**config.mk**
```make
export PLATFORM = ihp-sg13g2
export DESIGN_NAME = genesis_pad_scanner
export DESIGN_NICKNAME = d
export VERILOG_FILES = /design/src/rtl/genesis_pad_scanner_pkg.sv /design/src/rtl/genesis_pad_scanner_pad_decode_debounce.sv /design/src/rtl/genesis_pad_scanner.sv
export SDC_FILE = /design/constraint.sdc
export NUM_CORES = 1
export LEC_CHECK = 0
export BUFFER_PORTS_ARGS = -buffer_cell sg13g2_buf_2
export CAP_MARGIN = 20
export CORE_MARGIN = 35
export CORE_UTILIZATION = 62
export CTS_CLUSTER_DIAMETER = 60
export DETAILED_ROUTE_END_ITERATION = 8
export PLACE_DENSITY = 0.89
export SYNTH_ARGS = -nofsm -noshare
export SYNTH_HDL_FRONTEND = slang
export SYNTH_SLANG_ARGS = --single-unit
export TNS_END_PERCENT = 10
```
**constraint.sdc**
```tcl
create_clock -name clk -period 2.35 [get_ports clk]
set_input_delay 0.3525 -clock clk [delete_from_list [all_inputs] [get_ports clk]]
set_output_delay 0.3525 -clock clk [all_outputs]
set_load 0.05 [all_outputs]
```
**src/rtl/genesis_pad_scanner_pkg.sv**
```systemverilog
// Shared constants and types for the Genesis pad scanner: pin/button index
// maps, the scan phase enum and two small phase helpers.
package genesis_pkg;

  localparam int BTN_W = 12;
  localparam int PIN_W = 6;

  // Button bit positions in the decoded, active-high button word.
  localparam int BTN_UP    = 0;
  localparam int BTN_DOWN  = 1;
  localparam int BTN_LEFT  = 2;
  localparam int BTN_RIGHT = 3;
  localparam int BTN_A     = 4;
  localparam int BTN_B     = 5;
  localparam int BTN_C     = 6;
  localparam int BTN_START = 7;
  localparam int BTN_X     = 8;
  localparam int BTN_Y     = 9;
  localparam int BTN_Z     = 10;
  localparam int BTN_MODE  = 11;

  // Pin bit positions inside one pad's 6-bit DB-9 group (active-low pins).
  localparam int PIN_UP_Z    = 0;
  localparam int PIN_DOWN    = 1;
  localparam int PIN_LEFT    = 2;
  localparam int PIN_RIGHT   = 3;
  localparam int PIN_A_B     = 4;
  localparam int PIN_START_C = 5;

  typedef enum logic [3:0] {
    ST_IDLE,
    ST_PH0,
    ST_PH1,
    ST_PH2,
    ST_PH3,
    ST_PH4,
    ST_PH5,
    ST_PH6,
    ST_PH7
  } phase_e;

  // Select level driven while in a given state: high in IDLE and even phases.
  function automatic logic phase_select(input phase_e st);
    case (st)
      ST_PH1, ST_PH3, ST_PH5, ST_PH7: phase_select = 1'b0;
      default:                        phase_select = 1'b1;
    endcase
  endfunction

  // Phase that follows st inside a frame; PH7 wraps back to IDLE.
  function automatic phase_e next_phase(input phase_e st);
    case (st)
      ST_IDLE: next_phase = ST_PH0;
      ST_PH0:  next_phase = ST_PH1;
      ST_PH1:  next_phase = ST_PH2;
      ST_PH2:  next_phase = ST_PH3;
      ST_PH3:  next_phase = ST_PH4;
      ST_PH4:  next_phase = ST_PH5;
      ST_PH5:  next_phase = ST_PH6;
      ST_PH6:  next_phase = ST_PH7;
      default: next_phase = ST_IDLE;
    endcase
  endfunction

endpackage

```
**src/rtl/genesis_pad_scanner_pad_decode_debounce.sv**
```systemverilog
// One pad's worth of decode and debounce. The top FSM pulses a strobe on the
// last cycle of each phase that carries useful pin data; this block latches
// the relevant pins into an active-high button word, then folds the frame
// into the debouncer when commit_i fires at the end of PH7.
module pad_decode_debounce
  import genesis_pkg::*;
#(
  parameter int DEBOUNCE_FRAMES = 2
) (
  input  logic             clk_i,
  input  logic             rst_ni,
  input  logic [PIN_W-1:0] pins_i,
  input  logic             smp_ph0_i,
  input  logic             smp_ph1_i,
  input  logic             smp_ph5_i,
  input  logic             smp_ph6_i,
  input  logic             commit_i,
  output logic [BTN_W-1:0] buttons_o,
  output logic [BTN_W-1:0] new_press_o,
  output logic             present_o,
  output logic             six_button_o
);

  localparam int CNT_W = $clog2(DEBOUNCE_FRAMES + 1);
  localparam logic [CNT_W-1:0] CNT_SAT = CNT_W'(DEBOUNCE_FRAMES);

  logic [PIN_W-1:0] act_low;
  logic [BTN_W-1:0] smp_q;
  logic             pres_smp_q;
  logic             six_smp_q;
  logic [BTN_W-1:0] raw_btn;
  logic             raw_six;
  logic [BTN_W-1:0] cand_q, cand_d;
  logic [CNT_W-1:0] cnt_q, cnt_d;
  logic [BTN_W-1:0] buttons_q, buttons_d;
  logic [BTN_W-1:0] new_press_q;
  logic             present_q;
  logic             six_button_q;

  // Pins are active-low; a 1 here means the line is pulled low.
  assign act_low = ~pins_i;

  // Capture the pins that matter in each phase into the raw button word.
  always_ff @(posedge clk_i or negedge rst_ni) begin
    if (!rst_ni) begin
      smp_q      <= '0;
      pres_smp_q <= 1'b0;
      six_smp_q  <= 1'b0;
    end else begin
      if (smp_ph0_i) begin
        smp_q[BTN_UP]    <= act_low[PIN_UP_Z];
        smp_q[BTN_DOWN]  <= act_low[PIN_DOWN];
        smp_q[BTN_LEFT]  <= act_low[PIN_LEFT];
        smp_q[BTN_RIGHT] <= act_low[PIN_RIGHT];
        smp_q[BTN_B]     <= act_low[PIN_A_B];
        smp_q[BTN_C]     <= act_low[PIN_START_C];
      end
      if (smp_ph1_i) begin
        smp_q[BTN_A]     <= act_low[PIN_A_B];
        smp_q[BTN_START] <= act_low[PIN_START_C];
        // A connected pad grounds left and right while select is low.
        pres_smp_q       <= act_low[PIN_LEFT] & act_low[PIN_RIGHT];
      end
      if (smp_ph5_i) begin
        // A 6-button pad grounds all four direction lines in the third low phase.
        six_smp_q <= act_low[PIN_UP_Z] & act_low[PIN_DOWN] &
                     act_low[PIN_LEFT] & act_low[PIN_RIGHT];
      end
      if (smp_ph6_i) begin
        smp_q[BTN_Z]    <= act_low[PIN_UP_Z];
        smp_q[BTN_Y]    <= act_low[PIN_DOWN];
        smp_q[BTN_X]    <= act_low[PIN_LEFT];
        smp_q[BTN_MODE] <= act_low[PIN_RIGHT];
      end
    end
  end

  // Mask out extended buttons on 3-button pads and everything on absent pads.
  always_comb begin
    raw_btn = smp_q;
    if (!six_smp_q) begin
      raw_btn[BTN_X]    = 1'b0;
      raw_btn[BTN_Y]    = 1'b0;
      raw_btn[BTN_Z]    = 1'b0;
      raw_btn[BTN_MODE] = 1'b0;
    end
    if (!pres_smp_q) begin
      raw_btn = '0;
    end
    raw_six = pres_smp_q & six_smp_q;
  end

  // Debounce next-state: count identical frames, commit once the run is long enough.
  always_comb begin
    cand_d    = cand_q;
    cnt_d     = cnt_q;
    buttons_d = buttons_q;
    if (raw_btn == cand_q) begin
      if (cnt_q < CNT_SAT) begin
        cnt_d = cnt_q + CNT_W'(1);
      end
    end else begin
      cand_d = raw_btn;
      cnt_d  = CNT_W'(1);
    end
    if (cnt_d >= CNT_SAT) begin
      buttons_d = cand_d;
    end
  end

  // Frame-end update of the debouncer and the registered outputs.
  always_ff @(posedge clk_i or negedge rst_ni) begin
    if (!rst_ni) begin
      cand_q       <= '0;
      cnt_q        <= '0;
      buttons_q    <= '0;
      new_press_q  <= '0;
      present_q    <= 1'b0;
      six_button_q <= 1'b0;
    end else begin
      new_press_q <= '0;
      if (commit_i) begin
        cand_q       <= cand_d;
        cnt_q        <= cnt_d;
        buttons_q    <= buttons_d;
        new_press_q  <= buttons_d & ~buttons_q;
        present_q    <= pres_smp_q;
        six_button_q <= raw_six;
      end
    end
  end

  assign buttons_o    = buttons_q;
  assign new_press_o  = new_press_q;
  assign present_o    = present_q;
  assign six_button_o = six_button_q;

endmodule

```
**src/rtl/genesis_pad_scanner.sv**
```systemverilog
// Genesis pad scanner top: synchronises the pad pins, runs the 8-phase select
// sequence with an idle gap between frames, and strobes one
// pad_decode_debounce per pad. frame_valid is a bare one-cycle pulse with no
// backpressure: the consumer must take buttons/new_press/present/six_button
// in the cycle frame_valid is high (the level outputs then hold until the
// next pulse).
module genesis_pad_scanner
  import genesis_pkg::*;
#(
  parameter int NUM_PADS        = 2,
  parameter int SEL_CYCLES      = 500,
  parameter int IDLE_CYCLES     = 100000,
  parameter int DEBOUNCE_FRAMES = 2
) (
  input  logic                      clk,
  input  logic                      reset,
  input  logic                      enable,
  input  logic [PIN_W*NUM_PADS-1:0] pad_pins,
  output logic                      select,
  output logic [BTN_W*NUM_PADS-1:0] buttons,
  output logic [BTN_W*NUM_PADS-1:0] new_press,
  output logic [NUM_PADS-1:0]       present,
  output logic [NUM_PADS-1:0]       six_button,
  output logic                      frame_valid,
  output phase_e                    dbg_state
);

  localparam int PH_W   = (SEL_CYCLES > 1) ? $clog2(SEL_CYCLES) : 1;
  localparam int IDLE_W = (IDLE_CYCLES > 1) ? $clog2(IDLE_CYCLES) : 1;
  localparam logic [PH_W-1:0]   PH_LAST   = PH_W'(SEL_CYCLES - 1);
  localparam logic [IDLE_W-1:0] IDLE_LAST = IDLE_W'(IDLE_CYCLES - 1);

  logic [PIN_W*NUM_PADS-1:0] sync1_q, sync2_q;
  phase_e                    state_q;
  logic [PH_W-1:0]           ph_cnt_q;
  logic [IDLE_W-1:0]         idle_cnt_q;
  logic                      select_q;
  logic                      frame_valid_q;
  logic                      phase_last;
  logic                      smp_ph0, smp_ph1, smp_ph5, smp_ph6, commit;

  // Two-flop synchroniser on every pad pin; released pins idle high.
  always_ff @(posedge clk or negedge reset) begin
    if (!reset) begin
      sync1_q <= '1;
      sync2_q <= '1;
    end else begin
      sync1_q <= pad_pins;
      sync2_q <= sync1_q;
    end
  end

  // Scan FSM with its phase/idle counters and registered select/frame_valid.
  always_ff @(posedge clk or negedge reset) begin
    if (!reset) begin
      state_q       <= ST_IDLE;
      ph_cnt_q      <= '0;
      idle_cnt_q    <= '0;
      select_q      <= 1'b1;
      frame_valid_q <= 1'b0;
    end else begin
      frame_valid_q <= 1'b0;
      if (state_q == ST_IDLE) begin
        if ((idle_cnt_q == IDLE_LAST) && enable) begin
          state_q  <= ST_PH0;
          ph_cnt_q <= '0;
          select_q <= phase_select(ST_PH0);
        end else if (idle_cnt_q != IDLE_LAST) begin
          idle_cnt_q <= idle_cnt_q + IDLE_W'(1);
        end
      end else if (phase_last) begin
        ph_cnt_q <= '0;
        state_q  <= next_phase(state_q);
        select_q <= phase_select(next_phase(state_q));
        if (state_q == ST_PH7) begin
          idle_cnt_q    <= '0;
          frame_valid_q <= 1'b1;
        end
      end else begin
        ph_cnt_q <= ph_cnt_q + PH_W'(1);
      end
    end
  end

  // Phase strobes fire on the last cycle of a phase so sync2 has settled.
  always_comb begin
    phase_last = (state_q != ST_IDLE) && (ph_cnt_q == PH_LAST);
    smp_ph0    = phase_last && (state_q == ST_PH0);
    smp_ph1    = phase_last && (state_q == ST_PH1);
    smp_ph5    = phase_last && (state_q == ST_PH5);
    smp_ph6    = phase_last && (state_q == ST_PH6);
    commit     = phase_last && (state_q == ST_PH7);
  end

  for (genvar p = 0; p < NUM_PADS; p++) begin : g_pad
    pad_decode_debounce #(
      .DEBOUNCE_FRAMES(DEBOUNCE_FRAMES)
    ) u_pad (
      .clk_i        (clk),
      .rst_ni       (reset),
      .pins_i       (sync2_q[PIN_W*p +: PIN_W]),
      .smp_ph0_i    (smp_ph0),
      .smp_ph1_i    (smp_ph1),
      .smp_ph5_i    (smp_ph5),
      .smp_ph6_i    (smp_ph6),
      .commit_i     (commit),
      .buttons_o    (buttons[BTN_W*p +: BTN_W]),
      .new_press_o  (new_press[BTN_W*p +: BTN_W]),
      .present_o    (present[p]),
      .six_button_o (six_button[p])
    );
  end

  assign select      = select_q;
  assign frame_valid = frame_valid_q;
  assign dbg_state   = state_q;

endmodule

```
; ---- After elaboration in Yosys (flattened, before gate mapping)
; Memory sizes are Yosys's and may differ from the RTL's.
; Index checks and enable logic that the tools add are counted.
[classes]
magnitude_cmp = 4
n_bitwise = 16
n_reduce_logical = 14
eq_ne = 17
n_mux = 36
addsub = 4
[op_table]
columns = operator, n
row1 = $mux 12, 8
row2 = $mux 17, 5
row3 = $mux 4, 9
row4 = $mux 9, 3
row5 = $and 12x12->12, 2
row6 = $eq 12x12->1, 2
row7 = $not 12->12, 2
row8 = $add 17x1->17 const B, 1
row9 = $eq 17x17->1 const B, 1
row10 = $ne 17x17->1 const B, 1
row11 = $eq 4x3->1 const B, 4
row12 = $not 6->6, 2
row13 = $and 1x1->1, 10
row14 = $add 9x1->9 const B, 1
row15 = $eq 9x9->1 const B, 1
row16 = $eq 4x2->1 const B, 2
row17 = $eq 4x4->1 const B, 2
row18 = $mux 2, 4
row19 = $logic_and 1x1->1, 7
row20 = $mux 1, 7
row21 = $add 2x1->2 const B, 2
row22 = $eq 4x1->1 const B, 1
row23 = $ge 2x2->1 const B, 2
row24 = $logic_not 4->1, 1
row25 = 8 further kinds, 11
[totals]
regBits = 164
rom_bits = 64
mem_count = 2
out_inout_bits = 58
inputBits = 15
[mem_list]
columns = name, words, width, read_ports, rd_clocked_by_memory_dff, write_ports, line
row1 = (no name shown), 8, 4, 1, 0, 0, genesis_pad_scanner_pkg.sv:52  ; case (st)
row2 = (no name shown), 8, 4, 1, 0, 0, genesis_pad_scanner_pkg.sv:52

; ---- Depth between registers and ports, before layout
; Gate-level depths: netlist of the first run.
[depth]
depth_word = 9
depth_mapped = 11
depth_no_buf = 6

; ---- Hierarchy
; A second synthesis of the first run with hierarchy kept.
[unflattened]
cells_unflattened = 697
area_unflattened_um2 = 13473.5
[modules_own_cells]
columns = module, n_inst, area_each_um2, cells_per_inst, seq_area_each_um2
row1 = genesis_pad_scanner, 1, 4724.7, 267, 2743.4
row2 = pad_decode_debounce (g_pad[0].u_pad), 1, 4374.4, 212, 2645.4
row3 = pad_decode_debounce (g_pad[1].u_pad), 1, 4374.4, 218, 2645.4

; ---- Worst setup path after synthesis of the first run
; No wires, ideal clock.
[synth_timing]
kind = register -> register
from = reg ph_cnt_q[0]
to = reg g_pad[1].u_pad.buttons_q[4]
required_ns = 2.226
path_stages_with_launch = 10
path_buffers = 4
setup_ns = 0.124
path_slack_ns = 0.801
period_less_slack_ns = 1.549
arrival_ns = 1.425
path_cell_list = dfrbpq_1 > buf_8 > nand4_1 > or4_1 > buf_4 > or2_1 > buf_4 > nor4_2 > buf_8 > mux2_1
[synth_between]
elab_chain_cells = 3
[synth_lines]
columns = element, line
row1 = start: declaration, genesis_pad_scanner.sv:35  ; logic [PH_W-1:0] ph_cnt_q;
row2 = start signal: assignment, genesis_pad_scanner.sv:80  ; ph_cnt_q <= ph_cnt_q + PH_W'(1);
row3 = $eq 9x9->1, genesis_pad_scanner.sv:87  ; phase_last = (state_q != ST_IDLE) && (ph_cnt_q == PH_LAST);
row4 = $logic_and 1x1->1, genesis_pad_scanner.sv:87
row5 = $logic_and 1x1->1, genesis_pad_scanner.sv:92  ; commit = phase_last && (state_q == ST_PH7);
row6 = end signal: assignment, genesis_pad_scanner_pad_decode_debounce.sv:125  ; buttons_q <= buttons_d;
row7 = end: declaration, genesis_pad_scanner_pad_decode_debounce.sv:35  ; logic [BTN_W-1:0] buttons_q, buttons_d;
; No other way between the ends.
; A chain may end at the register's enable or synchronous reset.

; ---- Worst setup path in the final report of the first run
[layout_timing]
from = reg ph_cnt_q[0]
to = reg g_pad[1].u_pad.buttons_q[8]
; Same word-level chain as after synthesis.

==> results by group, run 1 <==
Outcome
  – Status: complete, but fails checks
  – Failing checks: max-fanout violations

Setup path
  – Critical path peak fanout: 8
  – Worst setup SP type: flop
  – Worst EP required: 2.60 ns
  – R2R depth: 6
  – Critical Path AT: 2.29 ns
  – Critical Path Sink Type: flop
  – CP Class: flop to flop

Yosys
  – Area contributors post-synth: dfrbpq_1, mux2_1, o21ai_1, nand2_1, nor2_1
  – Post-Synthesis Cell Area: 12930 um^2
  – Ys Warns: 1
  – Net count after synthesis: 670
  – Yosys cell types: 31
  – Count leader, synth: dfrbpq_1
  – Top post-synthesis cells by count: dfrbpq_1, o21ai_1, nand2_1
  – Top-area cell type share of the netlist area: 0.6211
  – Post-synthesis register bit count: 164
  – Syn_area_per_cell: 19.75 um^2
  – Cell taking the most area after synthesis: dfrbpq_1
  – Sequential area share after synthesis: 0.6211
  – Main synth FF type: dfrbpq_1
  – Synthesized instance count: 655

Die
  – Initial Utilization: 0.6423
  – Die area: 45980 um^2
  – Core ar.: 20140 um^2
  – Die width: 214.4 um
  – Chip Height: 214.4 um
  – N_taps: 0
  – Site Rows: 37
  – Io pins: 73

Global route
  – Largest net degree at the start of global routing: 17
  – First-pass GRT wire length: 37.53 mm
  – GRT Util Overall: 0.07052
  – Initial antenna violation count: 0
  – Vias in the first global route: 5363
  – Congestion Overflow GR: 0

Power and ir drop
  – P_leak: 433.7 nW
  – Worst IR Drop VDD: 8.532 mV
  – Final Power: 6.729 mW
  – Pwr Density: 442.5 nW/um^2

STA
  – Tmin final: 2.040 ns
  – Sum Neg Setup Slack: 0 ns
  – Final setup violation count: 0
  – Final Slew Violations: 0
  – Tcrit/Tclk final: 0.8681
  – WHS: 0.09512 ns
  – Least-Margin Pin Slew: 0.5173 ns
  – FMAX: 0.4902 GHz
  – Pins over their fanout limit: 1
  – Worst slew margin: 0.7937
  – Fin. Hold Viols: 0
  – Worst clock skew: 0.005313 ns
  – RSZ-0062 raised after global routing: no

Layout
  – Net count, final: 816
  – ANT cells: 0
  – Share of cells above drive strength 1: 0.1619
  – Layout area overhead: 17.55%

Clocking
  – CTS Hold Bufs: 0
  – Root Buffer: buf_8
  – CTS resizes: 0
  – Reg clk slew, reported paths: 0.03 ns
  – Longest Clk Path Bufs: 3
  – Buffer count from post-CTS setup fixing: 0
  – Clk sinks: 164
  – Cts bufs inserted: 49
  – CTS tree: done
  – H-tree depth: 5
  – Clock Latency Late Sink: 0.37 ns

Placement
  – Dpl hpwl: 17.68 mm
  – Final RePlAce weighted congestion: 0.5267
  – Number of port buffers: 72

Run
  – Max Cap Violations: 0

Worst hold path
  – Worst Hold Depth: 2
  – HP Class: input port to flop

Routing
  – Initial drt markers: 411
  – DRC viols: 0
  – DR pass1 iterations: 5
  – Vias/cell: 6.730
  – Detail Route Antenna Nets: 0
  – Total wire length: 24.46 mm
  – Via Count: 5404
  – WL per Instance: 30.46 um
## through the flow
step                      cell area [um^2]  worst slack (ns)    util  std cells
after floorplan                      12930            0.8010       -        655
after global placement               13680            0.4887  0.6792        750
after detailed placement             13680            0.3855  0.6792        750
after CTS                            15200            0.3406  0.7550        803
after global routing                 15200            0.1813  0.7550        803
final                                15200            0.3101  0.7550        803
## flip-flops by register name, summed over array words and instances, names as in the netlist, 2 cells and up
name and cells:
g_pad.u_pad.pres_smp_q 2, g_pad.u_pad.new_press_o 24, idle_cnt_q 17, g_pad.u_pad.six_button_o 2, dbg_state 4, g_pad.u_pad.cnt_q 4
g_pad.u_pad.six_smp_q 2, g_pad.u_pad.present_o 2, sync1_q 12, g_pad.u_pad.smp_q 24, g_pad.u_pad.cand_q 24, ph_cnt_q 9
sync2_q 12, g_pad.u_pad.buttons_o 24
## path summary, 6_finish.rpt
path	start	to	slack, ns
max in group asynchronous	reset	g_pad[1].u_pad.new_press_o[5]	1.42
min reg2reg	sync1_q[1]	sync2_q[1]	0.19
max	ph_cnt_q[0]	g_pad[1].u_pad.buttons_o[8]	0.31
min	pad_pins[3]	sync1_q[3]	0.1
min in group asynchronous	reset	sync2_q[8]	0.21
max reg2reg	ph_cnt_q[0]	g_pad[1].u_pad.buttons_o[8]	0.31
## report_power, final
group / total [mW] / switching (mW) / internal (mW)
Clock: 2.90 / 0.881 / 2.02
Sequential: 3.77 / 0.00815 / 3.76
Combinational: 0.0545 / 0.0401 / 0.0143
## critical path, stage by stage, from the launching register on
cell and delay [ns]:
dfrbpq_1 0.26, nand4_1 0.20, or4_1 0.30, or2_1 0.23
nor4_2 0.42, buf_1 0.30, mux2_1 0.21
## layout by cell type (no fill, tap or decap)
| master | n |
|---|---|
| dfrbpq_1 | 164 |
| buf_2 | 77 |
| o21ai_1 | 60 |
| nand2_1 | 58 |
| inv_1 | 56 |
| buf_1 | 55 |
| mux2_1 | 52 |
| nor2_1 | 49 |
| buf_8 | 33 |
| nor3_1 | 23 |
| nand4_1 | 21 |
| xnor2_1 | 19 |
| nor4_1 | 19 |
| nand3_1 | 17 |
| and2_1 | 16 |
| buf_16 | 16 |
| nand2b_1 | 12 |
| a21o_1 | 9 |
| a22oi_1 | 8 |
| nor2b_1 | 8 |
| a21oi_1 | 6 |
| nand3b_1 | 5 |
| or2_1 | 4 |
| and4_1 | 4 |
| or4_1 | 3 |
| xor2_1 | 3 |
| nor4_2 | 2 |
| a221oi_1 | 1 |
| nor3_2 | 1 |
| nand2_2 | 1 |
| and3_1 | 1 |
## cells by family after synthesis
family	after synthesis	share of synthesized area
and+or+nand+nor	244	0.1690
muxes	52	0.07294
AOI/OAI and AO/OA	84	0.06296
xor gates and xnor gates	22	0.02469
buffers and inverters	89	0.04924
DFF	164	0.6211
## metal layers
layer | GRT usage | vias up | wire, um
Metal5 | 0 | - | 2
Metal3 | 0.1035 | 257 | 9979
Metal4 | 0.001808 | 2 | 1438
Metal1 | - | 2667 | -
Metal2 | 0.1857 | 2478 | 13040
## area by class of cell
cell class | count | area, um^2
fillers | 740 | 4935
clock inverters | 4 | 21.77
multi-input cells | 402 | 4264
repair buffers | 132 | 1098
inverters | 52 | 283.0
flip-flops and latches | 164 | 8034
clock buffers | 49 | 1504
Note: power is estimated with default switching activity, not from simulation.
==> run 2, diff against run 1 <==
Settings changed: CORE_ASPECT_RATIO from default to 0.7, HOLD_SLACK_MARGIN from default to 0.12.
==> run 2 against run 1 <==
  * The run still ends with max-fanout violations unresolved
  * Die area rose by 0.70%
  * Register-to-register slack worse by 0.02 ns
  * Via count increased by 3.6%
  * Largest cell class unchanged
==> results by group, run 2 (synthesis gave the netlist of run 1 again) <==
Die
  – Initial Utilization: 0.6406 (-0.001674)
  – Die area: 46310 um^2 (+0.70%)
  – N_taps: 0 (unchanged)
  – Io pins: 73 (unchanged)
  – Core ar.: 20190 um^2 (+0.26%)
  – Site Rows: 31 (-16%)
  – Chip Height: 190.8 um (-11%)
  – Die width: 242.6 um (+13%)

Outcome
  – Failing checks: max-fanout violations
  – Status: complete, but fails checks

Clocking
  – Clock Latency Late Sink: 0.38 ns (about the same)
  – CTS tree: done
  – Reg clk slew, reported paths: 0.03 ns (about the same)
  – Root Buffer: buf_8
  – H-tree depth: 5 (unchanged)
  – Longest Clk Path Bufs: 3 (unchanged)
  – Cts bufs inserted: 49 (unchanged)
  – Clk sinks: 164 (unchanged)
  – CTS resizes: 0 (unchanged)

Placement
  – Place WS: 0.3801 ns (-0.005474 ns)
  – Number of port buffers: 72 (unchanged)
  – Dpl hpwl: 17.85 mm (+0.93%)
  – Final RePlAce weighted congestion: 0.5198 (-1.3%)

Power and ir drop
  – Net Sw Frac: 0.1417 (+0.003581)
  – Clk pwr share: 0.433 (+0.002)
  – Final Power: 6.767 mW (+0.56%)
  – Pwr Density: 439.9 nW/um^2 (-0.59%)
  – Pint: 5.807 mW (+0.14%)
  – Comb power frac: 0.010 (+0.002)
  – Net switching power figure: 0.9588 mW (+3.2%)
  – Sequential Power Share: 0.557 (-0.004)
  – Worst IR Drop VDD: 9.759 mV (+14%)
  – P_leak: 434.1 nW (about the same)

Routing
  – WL per Instance: 32.25 um (+5.9%)
  – Vias/cell: 6.860 (+1.9%)
  – DR pass1 iterations: 5 (unchanged)
  – Total wire length: 26.32 mm (+7.6%)
  – Via Count: 5598 (+3.6%)
  – DRC viols: 0 (unchanged)
  – Detail Route Antenna Nets: 0 (unchanged)
  – Initial drt markers: 360 (-12%)

Global route
  – Largest net degree at the start of global routing: 17 (unchanged)
  – Initial antenna violation count: 0 (unchanged)
  – GRT Util Overall: 0.07541 (+0.004888)
  – Congestion Overflow GR: 0 (unchanged)
  – First-pass GRT wire length: 40.41 mm (+7.7%)
  – Vias in the first global route: 5544 (+3.4%)

Setup path
  – Worst reg2reg startpoint: g_pad[1].u_pad.pres_smp_q
  – Critical path peak fanout: 8 (unchanged)
  – CP Buf/Inv Count: 2 (+1)
  – Critical Path AT: 2.31 ns (+0.02 ns)
  – Critical-path top delay cell: nor4_2
  – Most frequent cell on the critical path: buf_1
  – Worst setup SP type: flop
  – Critical path's largest stage delay: 0.37 ns (-0.05 ns)
  – CP cell instances: nand2_1, buf_1, a21oi_1, nor2b_1, nand4_1, nor4_2, buf_1, mux2_1
  – Worst setup startpoint: g_pad[1].u_pad.pres_smp_q
  – Critical Path Sink Type: flop
  – Reg-to-reg slack, setup: 0.29 ns (-0.02 ns)
  – Worst EP required: 2.59 ns (about the same)
  – CP delay by family, top: simple AND/OR/NAND/NOR gates
  – CP Class: flop to flop

Layout
  – Net count, final: 829 (+1.6%)
  – Share of cells above drive strength 1: 0.1532 (-0.008707)
  – Layout area overhead: 18.91%
  – Commonest cells after routing, fill and taps aside: dfrbpq_1, buf_2, buf_1
  – ANT cells: 0 (unchanged)
  – Commonest non-fill, non-tap cell in the layout: dfrbpq_1

STA
  – Worst slew margin: 0.7897 (-0.004005)
  – Least-Margin Pin Slew: 0.5274 ns (+0.01004 ns)
  – Tmin final: 2.065 ns (+0.02494 ns)
  – FMAX: 0.4843 GHz (-1.2%)
  – Final setup violation count: 0 (unchanged)
  – Worst clock skew: 0.01818 ns (+0.01286 ns)
  – RSZ-0062 raised after global routing: no
  – Final Slew Violations: 0 (unchanged)
  – Pins over their fanout limit: 1 (unchanged)
  – Tcrit/Tclk final: 0.8787 (+0.01061)
  – Sum Neg Setup Slack: 0 ns (unchanged)
  – Fin. Hold Viols: 0 (unchanged)
  – Final setup margin: 0.2851 ns (-0.02494 ns)

Run
  – Max Cap Violations: 0 (unchanged)

Worst hold path
  – HP Class: input port to flop
  – Hold path start: pad_pins[9]
run 2: power groups by stage:
stage	Clock [mW]	Combinational (mW)	Sequential [mW]
floorplan	0	0.00168	3.80
global placement	0	0.0536	3.80
detailed placement	0	0.0568	3.80
CTS	2.93	0.0681	3.77
global route	3.07	0.0742	3.77
finish	2.93	0.0683	3.77
run 2: through the flow:
| step | area (um^2) | utilization | std cells | hold WS [ns] |
|---|---|---|---|---|
| after floorplan | 12930 | - | 655 | 0.1836 |
| after global placement | 13690 | 0.6780 | 753 | 0.1845 |
| after detailed placement | 13690 | 0.6780 | 753 | 0.1848 |
| after CTS | 15380 | 0.7617 | 816 | 0.1238 |
| after global routing | 15380 | 0.7617 | 816 | 0.1246 |
| final | 15380 | 0.7617 | 816 | 0.1225 |
run 2: per-layer routing:
metal	vias up	track usage	wire length, um
Metal4	6	0.001581	1433
Metal3	245	0.1149	11170
Metal2	2660	0.1934	13640
Metal1	2687	-	-
Metal5	-	0	77
run 2: final timing paths:
check / cells past startpoint / endpoint
worst min register to register: 0 / sync2_q[7]
min in group asynchronous: 2 / g_pad[0].u_pad.cand_q[8]
worst max register to register: 8 / g_pad[1].u_pad.buttons_o[10]
worst max-delay path: 8 / g_pad[1].u_pad.buttons_o[10]
max in group asynchronous: 4 / g_pad[0].u_pad.new_press_o[11]
worst min-delay path: 2 / sync1_q[9]
run 2: layout make-up:
| cell class | instances | area (um^2) |
|---|---|---|
| Sequential cell | 164 | 8034 |
| Clock inverter | 4 | 21.77 |
| Inverter | 52 | 283.0 |
| Timing Repair Buffer | 145 | 1274 |
| Fill cell | 718 | 4812 |
| Clock buffer | 49 | 1504 |
| Multi-Input combinational cell | 402 | 4264 |
run 2: repair_timing:
action / CTS / global route
hold endpoints to repair: 10 / 0
setup buffers: 0 / 0
hold buffers: 10 / 0
